<file path="src/rtl/exploracao_pkg.sv">
// Shared types and default sizes for the exploration sequencing controller.
package exploracao_pkg;
  localparam int TAMANHO_DISTANCIA     = 8;
  localparam int TIMEOUT_CICLOS_PADRAO = 1024;
  localparam int MAX_TENTATIVAS_PADRAO = 2;
  localparam int TIMER_W               = $clog2(TIMEOUT_CICLOS_PADRAO);

  typedef logic [TAMANHO_DISTANCIA-1:0] coord_t;

  typedef enum logic [2:0] {
    OCIOSO,
    DISPARA,
    AGUARDA,
    ENTREGA,
    FALHA
  } estado_t;
endpackage

</file>
<file path="src/rtl/controle_exploracao_if.sv">
// Bundle of the position/map strobes, the distancias engine link and the motion-stage handshake.
interface controle_exploracao_if #(
  parameter int tamanhoDistancia = exploracao_pkg::TAMANHO_DISTANCIA
);
  logic                        habilita;
  logic                        posicaoValida;
  logic [tamanhoDistancia-1:0] posicaoX;
  logic [tamanhoDistancia-1:0] posicaoY;
  logic                        malhaAtualizada;
  logic                        novoDado;
  logic [tamanhoDistancia-1:0] buscaX;
  logic [tamanhoDistancia-1:0] buscaY;
  logic                        operacaoFinalizada;
  logic [tamanhoDistancia-1:0] resultadoX;
  logic [tamanhoDistancia-1:0] resultadoY;
  logic                        destinoValido;
  logic                        destinoPronto;
  logic [tamanhoDistancia-1:0] destinoX;
  logic [tamanhoDistancia-1:0] destinoY;
  logic                        semAlvo;
  logic                        ocupado;
  logic                        falha;

  // Controller side.
  modport master (
    input  habilita, posicaoValida, posicaoX, posicaoY, malhaAtualizada,
    input  operacaoFinalizada, resultadoX, resultadoY, destinoPronto,
    output novoDado, buscaX, buscaY, destinoValido, destinoX, destinoY,
    output semAlvo, ocupado, falha
  );

  // Environment side: position source, search engine and motion stage.
  modport slave (
    output habilita, posicaoValida, posicaoX, posicaoY, malhaAtualizada,
    output operacaoFinalizada, resultadoX, resultadoY, destinoPronto,
    input  novoDado, buscaX, buscaY, destinoValido, destinoX, destinoY,
    input  semAlvo, ocupado, falha
  );
endinterface

</file>
<file path="src/rtl/temporizador_busca.sv">
// Search watchdog: cleared on each launch, counts while a search is outstanding.
module temporizador_busca
  import exploracao_pkg::*;
#(
  parameter int TIMEOUT_CICLOS = TIMEOUT_CICLOS_PADRAO
) (
  input  logic clock,
  input  logic reset,
  input  logic limpa,
  input  logic conta,
  output logic terminal
);
  localparam int TW = (TIMEOUT_CICLOS > 1) ? $clog2(TIMEOUT_CICLOS) : 1;
  localparam logic [TW-1:0] ULTIMO = TW'(TIMEOUT_CICLOS - 1);

  logic [TW-1:0] r_contagem;

  always_ff @(posedge clock) begin
    if (reset) begin
      r_contagem <= '0;
    end else if (limpa) begin
      r_contagem <= '0;
    end else if (conta) begin
      r_contagem <= r_contagem + 1'b1;
    end
  end

  assign terminal = (r_contagem == ULTIMO);
endmodule

</file>
<file path="src/rtl/controle_exploracao.sv">
// Launches one distancias search at a time, supervises it with timeout/retry and
// hands the resulting destination to the motion stage.
module controle_exploracao
  import exploracao_pkg::*;
#(
  parameter int tamanhoDistancia = TAMANHO_DISTANCIA,
  parameter int TIMEOUT_CICLOS   = TIMEOUT_CICLOS_PADRAO,
  parameter int MAX_TENTATIVAS   = MAX_TENTATIVAS_PADRAO
) (
  input logic                   clock,
  input logic                   reset,
  controle_exploracao_if.master bus
);
  localparam int TENT_W = $clog2(MAX_TENTATIVAS + 1);
  localparam logic [TENT_W-1:0] MAX_T = TENT_W'(MAX_TENTATIVAS);

  estado_t                     r_estado;
  estado_t                     w_prox;
  logic [tamanhoDistancia-1:0] r_posX, r_posY;
  logic [tamanhoDistancia-1:0] r_buscaX, r_buscaY;
  logic [tamanhoDistancia-1:0] r_destX, r_destY;
  logic                        r_conhecida;
  logic                        r_pendente;
  logic [TENT_W-1:0]           r_tent;
  logic                        r_semAlvo;
  logic                        r_fin_ant;

  logic w_strobe, w_pend_ef, w_conh_ef, w_fim, w_mesmo, w_tc;
  logic w_lanca, w_relanca, w_captura, w_sem_set;

  assign w_strobe  = bus.posicaoValida | bus.malhaAtualizada;
  assign w_pend_ef = r_pendente | w_strobe;
  assign w_conh_ef = r_conhecida | bus.posicaoValida;
  // Only a fresh rising edge counts; a level left high from before is not a completion.
  assign w_fim     = bus.operacaoFinalizada & ~r_fin_ant;
  assign w_mesmo   = (bus.resultadoX == r_buscaX) && (bus.resultadoY == r_buscaY);

  temporizador_busca #(
    .TIMEOUT_CICLOS(TIMEOUT_CICLOS)
  ) u_temporizador (
    .clock    (clock),
    .reset    (reset),
    .limpa    (w_lanca | w_relanca),
    .conta    ((r_estado == DISPARA) || (r_estado == AGUARDA)),
    .terminal (w_tc)
  );

  always_comb begin
    w_prox    = r_estado;
    w_lanca   = 1'b0;
    w_relanca = 1'b0;
    w_captura = 1'b0;
    w_sem_set = 1'b0;
    case (r_estado)
      OCIOSO: begin
        if (bus.habilita && w_pend_ef && w_conh_ef) begin
          w_prox  = DISPARA;
          w_lanca = 1'b1;
        end
      end
      DISPARA: w_prox = AGUARDA;
      AGUARDA: begin
        if (w_fim) begin
          if (w_mesmo) begin
            w_prox    = OCIOSO;
            w_sem_set = 1'b1;
          end else begin
            w_prox    = ENTREGA;
            w_captura = 1'b1;
          end
        end else if (w_tc) begin
          if (r_tent < MAX_T) begin
            w_prox    = DISPARA;
            w_relanca = 1'b1;
          end else begin
            w_prox = FALHA;
          end
        end
      end
      ENTREGA: begin
        if (bus.destinoPronto) w_prox = OCIOSO;
      end
      FALHA:   w_prox = FALHA;
      default: w_prox = OCIOSO;
    endcase
  end

  always_ff @(posedge clock) begin
    if (reset) begin
      r_estado    <= OCIOSO;
      r_posX      <= '0;
      r_posY      <= '0;
      r_buscaX    <= '0;
      r_buscaY    <= '0;
      r_destX     <= '0;
      r_destY     <= '0;
      r_conhecida <= 1'b0;
      r_pendente  <= 1'b0;
      r_tent      <= '0;
      r_semAlvo   <= 1'b0;
      r_fin_ant   <= 1'b0;
    end else begin
      r_estado  <= w_prox;
      r_fin_ant <= bus.operacaoFinalizada;
      if (bus.posicaoValida) begin
        r_posX      <= bus.posicaoX;
        r_posY      <= bus.posicaoY;
        r_conhecida <= 1'b1;
      end
      // A strobe in the launch cycle re-arms pendente so a follow-up search is owed.
      r_pendente <= w_strobe | (r_pendente & ~w_lanca);
      if (w_lanca) begin
        r_buscaX  <= bus.posicaoValida ? bus.posicaoX : r_posX;
        r_buscaY  <= bus.posicaoValida ? bus.posicaoY : r_posY;
        r_tent    <= TENT_W'(1);
        r_semAlvo <= 1'b0;
      end
      if (w_relanca) r_tent <= r_tent + 1'b1;
      if (w_captura) begin
        r_destX <= bus.resultadoX;
        r_destY <= bus.resultadoY;
      end
      if (w_sem_set) r_semAlvo <= 1'b1;
    end
  end

  assign bus.novoDado      = (r_estado == DISPARA);
  assign bus.buscaX        = r_buscaX;
  assign bus.buscaY        = r_buscaY;
  assign bus.destinoValido = (r_estado == ENTREGA);
  assign bus.destinoX      = r_destX;
  assign bus.destinoY      = r_destY;
  assign bus.semAlvo       = r_semAlvo;
  assign bus.ocupado       = (r_estado != OCIOSO);
  assign bus.falha         = (r_estado == FALHA);
endmodule

</file>
<file path="src/flat_wrapper.sv">
// flat-port wrapper written by rule: the top's interface ports become plain ports
module controle_exploracao_flat import exploracao_pkg::*;
#(
  parameter int tamanhoDistancia = TAMANHO_DISTANCIA,
  parameter int TIMEOUT_CICLOS   = TIMEOUT_CICLOS_PADRAO,
  parameter int MAX_TENTATIVAS   = MAX_TENTATIVAS_PADRAO
)
  (clock, reset, bus_habilita, bus_posicaoValida, bus_posicaoX, bus_posicaoY, bus_malhaAtualizada, bus_operacaoFinalizada, bus_resultadoX, bus_resultadoY, bus_destinoPronto, bus_novoDado, bus_buscaX, bus_buscaY, bus_destinoValido, bus_destinoX, bus_destinoY, bus_semAlvo, bus_ocupado, bus_falha);
  controle_exploracao_if #(.tamanhoDistancia(tamanhoDistancia)) bus_i ();
  input logic clock;
  input logic reset;
  input wire logic [$bits(bus_i.habilita)-1:0] bus_habilita;
  input wire logic [$bits(bus_i.posicaoValida)-1:0] bus_posicaoValida;
  input wire logic [$bits(bus_i.posicaoX)-1:0] bus_posicaoX;
  input wire logic [$bits(bus_i.posicaoY)-1:0] bus_posicaoY;
  input wire logic [$bits(bus_i.malhaAtualizada)-1:0] bus_malhaAtualizada;
  input wire logic [$bits(bus_i.operacaoFinalizada)-1:0] bus_operacaoFinalizada;
  input wire logic [$bits(bus_i.resultadoX)-1:0] bus_resultadoX;
  input wire logic [$bits(bus_i.resultadoY)-1:0] bus_resultadoY;
  input wire logic [$bits(bus_i.destinoPronto)-1:0] bus_destinoPronto;
  output wire logic [$bits(bus_i.novoDado)-1:0] bus_novoDado;
  output wire logic [$bits(bus_i.buscaX)-1:0] bus_buscaX;
  output wire logic [$bits(bus_i.buscaY)-1:0] bus_buscaY;
  output wire logic [$bits(bus_i.destinoValido)-1:0] bus_destinoValido;
  output wire logic [$bits(bus_i.destinoX)-1:0] bus_destinoX;
  output wire logic [$bits(bus_i.destinoY)-1:0] bus_destinoY;
  output wire logic [$bits(bus_i.semAlvo)-1:0] bus_semAlvo;
  output wire logic [$bits(bus_i.ocupado)-1:0] bus_ocupado;
  output wire logic [$bits(bus_i.falha)-1:0] bus_falha;
  assign bus_i.habilita = bus_habilita;
  assign bus_i.posicaoValida = bus_posicaoValida;
  assign bus_i.posicaoX = bus_posicaoX;
  assign bus_i.posicaoY = bus_posicaoY;
  assign bus_i.malhaAtualizada = bus_malhaAtualizada;
  assign bus_i.operacaoFinalizada = bus_operacaoFinalizada;
  assign bus_i.resultadoX = bus_resultadoX;
  assign bus_i.resultadoY = bus_resultadoY;
  assign bus_i.destinoPronto = bus_destinoPronto;
  assign bus_novoDado = bus_i.novoDado;
  assign bus_buscaX = bus_i.buscaX;
  assign bus_buscaY = bus_i.buscaY;
  assign bus_destinoValido = bus_i.destinoValido;
  assign bus_destinoX = bus_i.destinoX;
  assign bus_destinoY = bus_i.destinoY;
  assign bus_semAlvo = bus_i.semAlvo;
  assign bus_ocupado = bus_i.ocupado;
  assign bus_falha = bus_i.falha;
  controle_exploracao #(.tamanhoDistancia(tamanhoDistancia), .TIMEOUT_CICLOS(TIMEOUT_CICLOS), .MAX_TENTATIVAS(MAX_TENTATIVAS)) u_core (.clock(clock), .reset(reset), .bus(bus_i));
endmodule
</file>
<file path="config.mk">
export PLATFORM = ihp-sg13g2
export DESIGN_NAME = controle_exploracao_flat
export DESIGN_NICKNAME = d
export VERILOG_FILES = /design/src/rtl/exploracao_pkg.sv /design/src/rtl/controle_exploracao_if.sv /design/src/rtl/temporizador_busca.sv /design/src/rtl/controle_exploracao.sv /design/src/flat_wrapper.sv
export SDC_FILE = /design/constraint.sdc
export NUM_CORES = 1
export LEC_CHECK = 0
export BUFFER_PORTS_ARGS = -buffer_cell sg13g2_buf_1
export CORE_UTILIZATION = 35
export CTS_CLUSTER_DIAMETER = 100
export CTS_CLUSTER_SIZE = 5
export DETAILED_ROUTE_END_ITERATION = 10
export PLACE_DENSITY = 0.54
export SYNTH_ARGS = -nofsm -noshare
export SYNTH_HDL_FRONTEND = slang
export SYNTH_HIERARCHICAL = 1
export SYNTH_SLANG_ARGS = --single-unit
export TNS_END_PERCENT = 10
</file>
<file path="constraint.sdc">
create_clock -name clock -period 2.5 [get_ports clock]
set_input_delay 0.125 -clock clock [delete_from_list [all_inputs] [get_ports clock]]
set_output_delay 0.125 -clock clock [all_outputs]
set_load 0.05 [all_outputs]
</file>
==> results of run 1 <==
-- cell type report --
class	instances	area (um^2)	share of cell area, %
clock buffers	17	392	5.18
clock inverters	13	70.8	0.935
inverters	12	65.3	0.863
multi-input cells	235	2550	33.7
flip-flops and latches	67	3280	43.4
tie cells	67	486	6.42
repair buffers	97	722	9.54
-- cell usage after synthesis, types with 2 or more instances --
cell type   n
nand2_1     6
nor2b_1    54
xnor2_1     3
mux2_1     36
nand3_1     2
o21ai_1     3
nor4_2      3
nor4_1      8
and2_1      6
or2_1       6
inv_1      12
tiehi       2
nor2_1     49
buf_1      10
buf_2       4
a21oi_1     9
xor2_1     18
dfrbpq_1   67
nand4_1     5
nor3_1     22
-- routing by layer --
| metal | GRT usage (%) | wire length (um) |
|---|---|---|
| Metal2 | 14.2 | 6080 |
| Metal3 | 9.32 | 5050 |
| Metal4 | 0.115 | 125 |
| Metal5 | 0 | 0 |
-- worst paths after layout --
| path | endpoint | cells past startpoint | slack [ns] |
|---|---|---|---|
| hold reg to reg | u_core/r_conhecida | 2 | 0.30 |
| setup / recovery | u_core/u_temporizador/r_contagem[8] | 8 | 0.74 |
| setup reg to reg | u_core/u_temporizador/r_contagem[8] | 8 | 0.74 |
| hold / removal | u_core/bus.semAlvo | 2 | 0.04 |
-- power by group --
part / switching, uW / internal (uW) / total (uW)
clock network: 317 / 497 / 815
logic: 305 / 174 / 479
registers: 53.4 / 1580 / 1630
-- cells by family after synthesis --
| kind of cell | count (synthesis) | synth area share (%) |
|---|---|---|
| other | 2 | 0.238 |
| flip-flops | 67 | 53.9 |
| multiplexers | 36 | 10.7 |
| AND/OR/NAND/NOR | 164 | 24.0 |
| buffers and inverters | 28 | 3.99 |
| AO/OA/AOI/OAI | 14 | 2.20 |
| XOR/XNOR | 21 | 5.00 |
-- placed cells by master (no fill, tap or decap), types with 8 or more instances in the layout --
cell       n
nor4_1     8
xor2_1    18
a21oi_1    9
buf_1     95
dfrbpq_1  67
nor2_1    49
tiehi     67
nor3_1    22
buf_8     16
inv_1     25
nor2b_1   54
mux2_1    36
-- critical path, stage by stage (launching register included) --
cell,delay [ns]
dfrbpq_1,0.22
nand4_1,0.27
nor4_1,0.35
and2_1,0.20
or2_1,0.12
or2_1,0.13
buf_1,0.19
nor2_1,0.06
mux2_1,0.11
-- timing repair --
| item | 4_1_cts | 5_1_grt |
|---|---|---|
| gates resized for setup | 0 | 0 |
| endpoints found under the hold margin | 2 | 0 |
| hold buffers | 2 | 0 |
| setup buffers | 0 | 0 |
-- registers in the layout (all words and copies together), names as in the netlist --
name	flops
u_core/bus.buscaX	8
u_core/bus.buscaY	8
u_core/bus.destinoX	8
u_core/bus.destinoY	8
u_core/bus.semAlvo	1
u_core/r_conhecida	1
u_core/r_estado	3
u_core/r_fin_ant	1
u_core/r_pendente	1
u_core/r_posX	8
u_core/r_posY	8
u_core/r_tent	2
u_core/u_temporizador/r_contagem	10
-- per-stage QoR --
step,util [%],worst slack [ns],area [um^2]
after CTS,44.8,0.729,7570
final,44.8,0.744,7570
after global routing,44.8,0.583,7570
after floorplan,-,1.12,6560
after global placement,41.9,0.748,7070
after detailed placement,41.9,0.736,7070
==> results.md, run 1 <==
* Detailed-router iteration count before antenna repair at 4
* Initial antenna violation count at 0
* Pwr/cell area at 387 nW/um^2
* Cell Area, Synth at 6090 um^2
* Crit end category: flop
* Run status: finished with violations
* Max-slew violation count at 0
* GP Congestion at 0.494
* Area Growth Syn to Fin at 24.3%
* Antenna Violating Nets Remaining at 0
* Final setup fails at 0
* Worst Hold Class: in -> reg
* CP startpoint: u_core/u_temporizador/r_contagem[4]
* Initial drt markers at 83
* Taps Inserted at 0
* CP Max Fanout at 8
* DRC viols at 0
* Clock skew at 0.00745 ns
* Hold Fails Final Rpt at 0
* I/O Pins at 76
* Seq cells post-synth at 67
* Synth unique cells at 27
* Crit path kind: reg -> reg
* Fraction of layout cells with a size suffix above 1 at 4.13%
* Core area at 16,900 um^2
* WL final at 11.3 mm
* Primary FF master, synth: dfrbpq_1
* All-Layer GR Usage at 5.77%
* Setup TNS at 0 ns
* Worst-Margin Slew at 0.329 ns
* Pwr Total at 2930 uW
* Max-fanout violation count at 1
* Largest net degree at the start of global routing at 17
* CP startpoint kind: flop
* Final min period at 1.76 ns
* Hold Startpoint: reset
* Cell taking the most area after synthesis: dfrbpq_1
* Max frequency at 569 MHz
* Vias per cell at 4.96
* Violated checks: max-fanout violations
* Mapped Cells at 332
* WP data arrival at 1.97 ns
* Placed cells at 476
* Starting Density at 36.0%
* Root Driver: buf_4
* Total CTS buffers at 17
* Share of the synthesized area in the top cell type at 53.9%
* WHS at 0.0355 ns
* Die area at 27,900 um^2
* Worst skew pair latency at 0.34 ns
* Max-cap violation count at 0
* Crit share post-route at 70.2%
* PortBufs at 75
* Clock transition at the registers of the reported paths at 0.03 ns
* RSZ-0062 raised after global routing: no
* Worst slew margin at 86.9%
* Clock Sinks at 67
* Pleak at 0.609 uW
* Ys Warns at 5
* H-tree Lvls at 4
* Vias in the first global route at 2,797
* Req. time, crit path at 2.72 ns
* Filler cells at 1,050
* Via count at 2,520
* Final Non-Filler Cells at 508
* Final net count at 536
* Diode count at 0
* CTS max path bufs at 2
* Worst reg2reg path startpoint: u_core/u_temporizador/r_contagem[4]
* WL/cell at 22.2 um
* Rows at 34
* Total gr overflow at 0
* DPL Wire Length at 9.01 mm
* Area contributors post-synth: dfrbpq_1 54%, mux2_1 11%, nor2b_1 8.0%
* Max VDD drop at 0.00205 V
* Die W at 167 um
* Die Y at 167 um
* Sequential area share after synthesis at 53.9%
* CTS tree: done
* First-pass GRT wire length at 17.8 mm
* Syn Area/Cell at 18.3 um^2
No activity file was read; power rests on OpenSTA's default activity.
==> run 2, diff against run 1 <==
Clock period 2.5 ns to 1.7 ns, I/O delays scaled along.
==> results.md, run 2 (synthesized netlist as in run 1, its figures left out) <==
* Run status: finished with violations
* Violated checks: max-fanout violations
* Rows at 34 (unchanged)
* Most used routing layer: Metal2
* Total CTS buffers at 17 (unchanged)
* Max-fanout violation count at 1 (unchanged)
* Clock skew at 0.00571 ns (-0.00174 ns)
* Clock power share at 27.8% (about the same)
* Max VDD drop at 0.00337 V (+64%)
* Psw at 999 uW (+48%)
* CTS-repair resized insts at 0 (unchanged)
* Worst Hold Class: in -> reg
* Starting Density at 36.0% (unchanged)
* Taps Inserted at 0 (unchanged)
* Die Y at 167 um (unchanged)
* Crit path kind: reg -> reg
* Final min period at 1.35 ns (-0.402 ns)
* Setup TNS at 0 ns (unchanged)
* H-tree Lvls at 4 (unchanged)
* Max-cap violation count at 0 (unchanged)
* First-pass GRT wire length at 17.8 mm (+0.28%)
* All-Layer GR Usage at 5.79% (+0.021 points)
* Crit share post-route at 79.7% (+9.4 points)
* PortBufs at 75 (unchanged)
* DPL Wire Length at 9.15 mm (+1.6%)
* Largest register FFs at 10 (unchanged)
* Via count at 2,604 (+3.3%)
* Worst slew margin at 88.4% (+1.6 points)
* Commonest non-fill, non-tap cell in the layout: buf_1
* GRT Metal3 Usage at 9.51% (+0.20 points)
* GR Metal2 Demand/Resource at 14.2% (-0.049 points)
* Clock transition at the registers of the reported paths at 0.03 ns (about the same)
* Reg with most FFs: u_core/u_temporizador/r_contagem
* Final WS setup at 0.345 ns (-0.398 ns)
* Comb power frac at 16.4% (about the same)
* Pwr Total at 4310 uW (+47%)
* Largest net degree at the start of global routing at 17 (unchanged)
* Final setup fails at 0 (unchanged)
* Max-slew violation count at 0 (unchanged)
* Root Driver: buf_4
* DRC viols at 0 (unchanged)
* Filler cells at 1,065 (+1.4%)
* Int Pwr at 3310 uW (+47%)
* Pre-CTS setup slack at 0.336 ns (-0.400 ns)
* Max frequency at 738 MHz (+30%)
* CTS max path bufs at 2 (unchanged)
* GP Congestion at 0.490 (-0.73%)
* WP data arrival at 1.57 ns (-0.40 ns)
* Crit end category: flop
* Vias in the first global route at 2,800 (+0.11%)
* Storage cell area at 3280 um^2 (unchanged)
* Pleak at 0.605 uW (-0.66%)
* Sequential cell fraction of total power at 55.7% (about the same)
* Most frequent cells in the layout: 98 x buf_1, 67 x dfrbpq_1, 67 x tiehi
* Worst skew pair latency at 0.33 ns (about the same)
* Reg2reg setup slack at 0.35 ns (-0.40 ns)
* I/O Pins at 76 (unchanged)
* Setup bufs post-CTS at 0 (unchanged)
* Diode count at 0 (unchanged)
* WL final at 11.4 mm (+1.1%)
* Area Growth Syn to Fin at 24.9%
* Worst-Margin Slew at 0.290 ns (-0.0394 ns)
* CP startpoint kind: flop
* CTS tree: done
* Core area at 16,900 um^2 (unchanged)
* Die W at 167 um (unchanged)
* Initial antenna violation count at 0 (unchanged)
* Pwr/cell area at 567 nW/um^2 (+47%)
* Detailed-router iteration count before antenna repair at 4 (unchanged)
* Initial drt markers at 102 (+23%)
* Final net count at 541 (+0.93%)
* CP Max Fanout at 8 (unchanged)
* Req. time, crit path at 1.92 ns (-0.80 ns)
* Area of the multi-input gates at 2550 um^2 (unchanged)
* RSZ-0062 raised after global routing: no
* Die area at 27,900 um^2 (unchanged)
* Hold Fails Final Rpt at 0 (unchanged)
* Antenna Violating Nets Remaining at 0 (unchanged)
* Clock Sinks at 67 (unchanged)
* WL/cell at 22.2 um (about the same)
* Vias per cell at 5.08 (+2.3%)
* Metal4 usage at 0% (-0.11 points)
* Sw frac at 23.2% (+0.082 points)
* Total gr overflow at 0 (unchanged)
* Fraction of layout cells with a size suffix above 1 at 4.48% (+0.35 points)
## run 2: power groups by stage
stage               combinational, uW  clock (uW)  sequential, uW
floorplan                         422           0            2540
global placement                  709           0            2430
detailed placement                713           0            2430
CTS                               718        1230            2410
global route                      780        1310            2420
finish                            709        1200            2400
## run 2: what timing repair did
| action | CTS | global route |
|---|---|---|
| endpoints found under the hold margin | 2 | 0 |
| hold buffers | 2 | 0 |
| setup endpoints to repair | 0 | 0 |
## run 2: through the flow
step,utilization [%],instances,hold slack (ns),area (um^2)
after global routing,45.0,513,0.00368,7610
after CTS,45.0,513,0.0117,7610
after detailed placement,42.1,481,0.257,7110
after global placement,42.1,481,0.249,7110
final,45.0,513,0.0299,7610
after floorplan,-,397,0.175,6560
## run 2: worst max-delay path, cell delays in order, from the launching register on
cell and delay, ns:
dfrbpq_1 0.21, xor2_1 0.12, nor4_2 0.17, nand4_1 0.23
nor2b_1 0.18, buf_2 0.17, mux2_1 0.15
## run 2: path summary, 6_finish.rpt
kind	startpoint	to	cells after the start
min reg2reg	u_core/r_conhecida	u_core/r_conhecida	2
max reg2reg	u_core/bus.buscaX[7]	u_core/bus.destinoX[3]	6
max	u_core/bus.buscaX[7]	u_core/bus.destinoX[3]	6
min	bus_posicaoX[2]	u_core/r_posX[2]	3
## run 2: area by class of cell
cell class	instances	share of cell area, %
Multi-Input combinational cell	235	33.5
Tie cell	67	6.39
Inverter	12	0.858
Timing Repair Buffer	102	10.0
Clock inverter	13	0.930
Sequential cell	67	43.1
Clock buffer	17	5.15
## run 2: metal layers
layer / part of all wire (%) / wire [um] / vias to the layer above
Metal5: 0 / 0 / -
Metal4: 0.69 / 78 / 0
Metal3: 47 / 5320 / 21
Metal2: 53 / 5980 / 1143
Metal1: - / - / 1440
==> run 3, diff against run 2 <==
Settings changed: ABC_AREA set to 1, PLACE_DENSITY 0.54 to 0.56.
Clock period 1.7 ns to 1.2 ns, I/O delays scaled along.
==> results.md, run 3 <==
* Rows at 34 (unchanged)
* Commonest non-fill, non-tap cell in the layout: buf_1
* Syn Area/Cell at 15.5 um^2 (-16%)
* Clock transition at the registers of the reported paths at 0.03 ns (about the same)
* Mux cell area share after synthesis at 0% (-11 points)
* Pre-CTS setup slack at -0.00297 ns (-0.339 ns)
* CTS max path bufs at 2 (unchanged)
* Primary FF master, synth: dfrbpq_1
* WHS at 0.0104 ns (-0.0194 ns)
* Core area at 16,800 um^2 (-0.73%)
* Pleak at 0.566 uW (-6.4%)
* I/O Pins at 76 (unchanged)
* Die area at 27,600 um^2 (-0.83%)
* Reg2reg setup slack at -0.03 ns (-0.38 ns)
* RSZ-0062 raised after global routing: yes
* Worst skew pair latency at 0.34 ns (about the same)
* WL/cell at 19.7 um (-11%)
* Sequential area share after synthesis at 54.5% (+0.57 points)
* Filler cells at 1,030 (-3.3%)
* Final min period at 1.23 ns (-0.120 ns)
* Vias in the first global route at 3,168 (+13%)
* DPL Wire Length at 9.60 mm (+5.0%)
* Storage cell area at 3290 um^2 (+0.17%)
* Worst slew margin at 90.2% (+1.7 points)
* Count leader, synth: nor2_1
* Fraction of layout cells with a size suffix above 1 at 10.5% (+6.0 points)
* Largest family of logic cells by synthesized area: simple AND/OR/NAND/NOR gates
* Clock Sinks at 67 (unchanged)
* Routed wl Metal4 at 224 um (+190%)
* CP startpoint: u_core/r_estado[1]
* Worst reg2reg path startpoint: u_core/r_estado[1]
* RR Endpoint: u_core/u_temporizador/r_contagem[9]
* Worst Hold Class: in -> reg
* Diode count at 0 (unchanged)
* Total CTS buffers at 17 (unchanged)
* PortBufs at 75 (unchanged)
* Largest net degree at the start of global routing at 17 (unchanged)
* Critical path destination: u_core/u_temporizador/r_contagem[9]
* Simple-gate area share of the yosys netlist at 29.4% (+5.5 points)
* Initial antenna violation count at 0 (unchanged)
* Cell taking the most area after synthesis: dfrbpq_1
* Area of the multi-input gates at 2450 um^2 (-3.8%)
* Metal2 wire length at 6.59 mm (+10%)
* Total gr overflow at 0 (unchanged)
* Root Driver: buf_4
* CP startpoint kind: flop
* Final setup fails at 4 (+4)
* Share of the synthesized area in the top cell type at 54.5% (+0.57 points)
* Initial drt markers at 102 (unchanged)
* Cell Area, Synth at 6030 um^2 (-1.0%)
* First-pass GRT wire length at 19.4 mm (+8.8%)
* Max VDD drop at 0.00786 V (+130%)
* Seq cells post-synth at 67 (unchanged)
* Reg with most FFs: u_core/u_temporizador/r_contagem
* Detailed-router iteration count before antenna repair at 4 (unchanged)
* GP Congestion at 0.495 (+1.0%)
* Max-slew violation count at 0 (unchanged)
* Mapped Cells at 389 (+17%)
* Max-fanout violation count at 1 (unchanged)
* Complex-gate fraction of the synthesized area at 6.77% (+4.6 points)
* Most frequent cells in the layout: 112 x buf_1, 71 x nor2_1, 67 x tiehi
* Via count at 2,948 (+13%)
* Die Y at 166 um (-0.41%)
* Register-to-Register Path Depth at 10 (+4)
* Crit end category: flop
* Max-cap violation count at 0 (unchanged)
* Clock skew at 0.00578 ns (+0.0000777 ns)
* WP data arrival at 1.45 ns (-0.12 ns)
* Worst-Margin Slew at 0.246 ns (-0.0436 ns)
* Crit share post-route at 103% (+23 points)
* Largest register FFs at 10 (unchanged)
* H-tree Lvls at 4 (unchanged)
* CTS tree: done
* Violated checks: max-fanout violations, negative setup slack
* Metal3 WL at 5.40 mm (+1.5%)
* Ys Warns at 5 (unchanged)
* All-Layer GR Usage at 6.24% (+0.45 points)
* DRC viols at 0 (unchanged)
* Antenna Violating Nets Remaining at 0 (unchanged)
* Max frequency at 810 MHz (+9.7%)
* Req. time, crit path at 1.41 ns (-0.51 ns)
* Crit path kind: reg -> reg
* Commonest cells post-synth: 74 x nor2_1, 67 x dfrbpq_1, 34 x inv_1
* Vias per cell at 4.75 (-6.3%)
* CP Max Fanout at 5 (-3)
* Run status: finished with violations
* Taps Inserted at 0 (unchanged)
* Die W at 166 um (-0.41%)
* Hold Fails Final Rpt at 0 (unchanged)
* Xor-xnor portion of the synthesized cell area at 3.85% (-1.2 points)
* Starting Density at 35.9% (-0.11 points)
* Final net count at 648 (+20%)
* Synth unique cells at 21 (-22%)
* Pwr/cell area at 733 nW/um^2 (+29%)
* Area Growth Syn to Fin at 37.8%
* Final WS setup at -0.0350 ns (-0.380 ns)
* WL final at 12.2 mm (+7.3%)
* Area contributors post-synth: dfrbpq_1 54%, nor2_1 8.9%, nand2b_1 4.1%
* Hold Path Depth at 5 (+2)
-- run 3: cell types whose count changed in the layout (fill, tap and decap cells not counted), sizes merged, moves of 23 or more --
| cell | before | now |
|---|---|---|
| nor2 | 49 | 74 |
| nand2 | 6 | 36 |
| nor2b | 54 | 21 |
| inv | 25 | 48 |
| nand2b | 1 | 35 |
| buf | 117 | 142 |
| mux2 | 36 | 0 |
| dlygate4sd3 | 2 | 27 |
-- run 3: worst max-delay path: stages (launching register included) --
cell and delay, ns:
dfrbpq_2 0.21, nand3_1 0.14, nand2b_1 0.10, nand2_2 0.08, nor2b_2 0.06, nand3_1 0.12, nor3_2 0.14, nand3_1 0.11
nand2_1 0.06, nand2_2 0.05, nor2b_1 0.05
-- run 3: metrics by stage --
step           utilization (%)  std cells  power [uW]  cell area [um^2]  setup TNS [ns]
6_report                  49.5        620        6090              8310         -0.0739
3_5_place_dp              43.2        552        4340              7240        -0.00297
2_1_floorplan                -        454        4050              6510           -1.15
4_1_cts                   48.9        618        6110              8210         -0.0138
5_1_grt                   49.5        620        6360              8310          -0.587
3_3_place_gp              43.2        552        4330              7240               0
-- run 3: power by group --
part           switching, uW  total, uW  internal (uW)
registers               71.3       3350           3270
clock network            644       1680           1040
logic                    650       1060            411
total                   1370       6090           4720
-- run 3: final cells by class --
type,instances,share of cell area (%)
flip-flops and latches,67,39.6
multi-input cells,269,29.6
repair buffers,152,16.9
tie cells,67,5.85
clock buffers,17,4.72
inverters,35,2.53
clock inverters,13,0.852
-- run 3: repair_timing --
action                                 CTS  global route
hold buffers                            26             1
pin swaps                                5             5
endpoints found under the hold margin   24             1
setup buffers                           10             5
resized for setup                        2            23
setup endpoints to repair                3            42
-- run 3: worst min path at each step --
stage	from	endpoint	slack [ns]
6_report	bus_resultadoY[1]	u_core/bus.destinoY[1]	0.01
5_1_grt	bus_resultadoY[6]	u_core/bus.destinoY[6]	0.004
4_1_cts	bus_resultadoX[6]	u_core/bus.destinoX[6]	0.0003
3_5_place_dp	bus_operacaoFinalizada	u_core/r_fin_ant	0.26
3_3_place_gp	bus_operacaoFinalizada	u_core/r_fin_ant	0.25
2_1_floorplan	bus_operacaoFinalizada	u_core/r_fin_ant	0.16
-- run 3: cell families (layout without fill, tap and decap cells) --
logic type / Yosys count / in the layout
compound gates: 45 / 45
buf+inv: 51 / 217
simple gates: 208 / 208
xor+xnor: 16 / 16
other cells: 2 / 67
flops: 67 / 67
-- run 3: layer usage --
layer | vias to the layer above | track usage [%] | share of wire, %
Metal3 | 33 | 10.1 | 44
Metal1 | 1662 | - | -
Metal2 | 1251 | 15.4 | 54
Metal5 | - | 0 | 0.033
Metal4 | 2 | 0 | 1.8
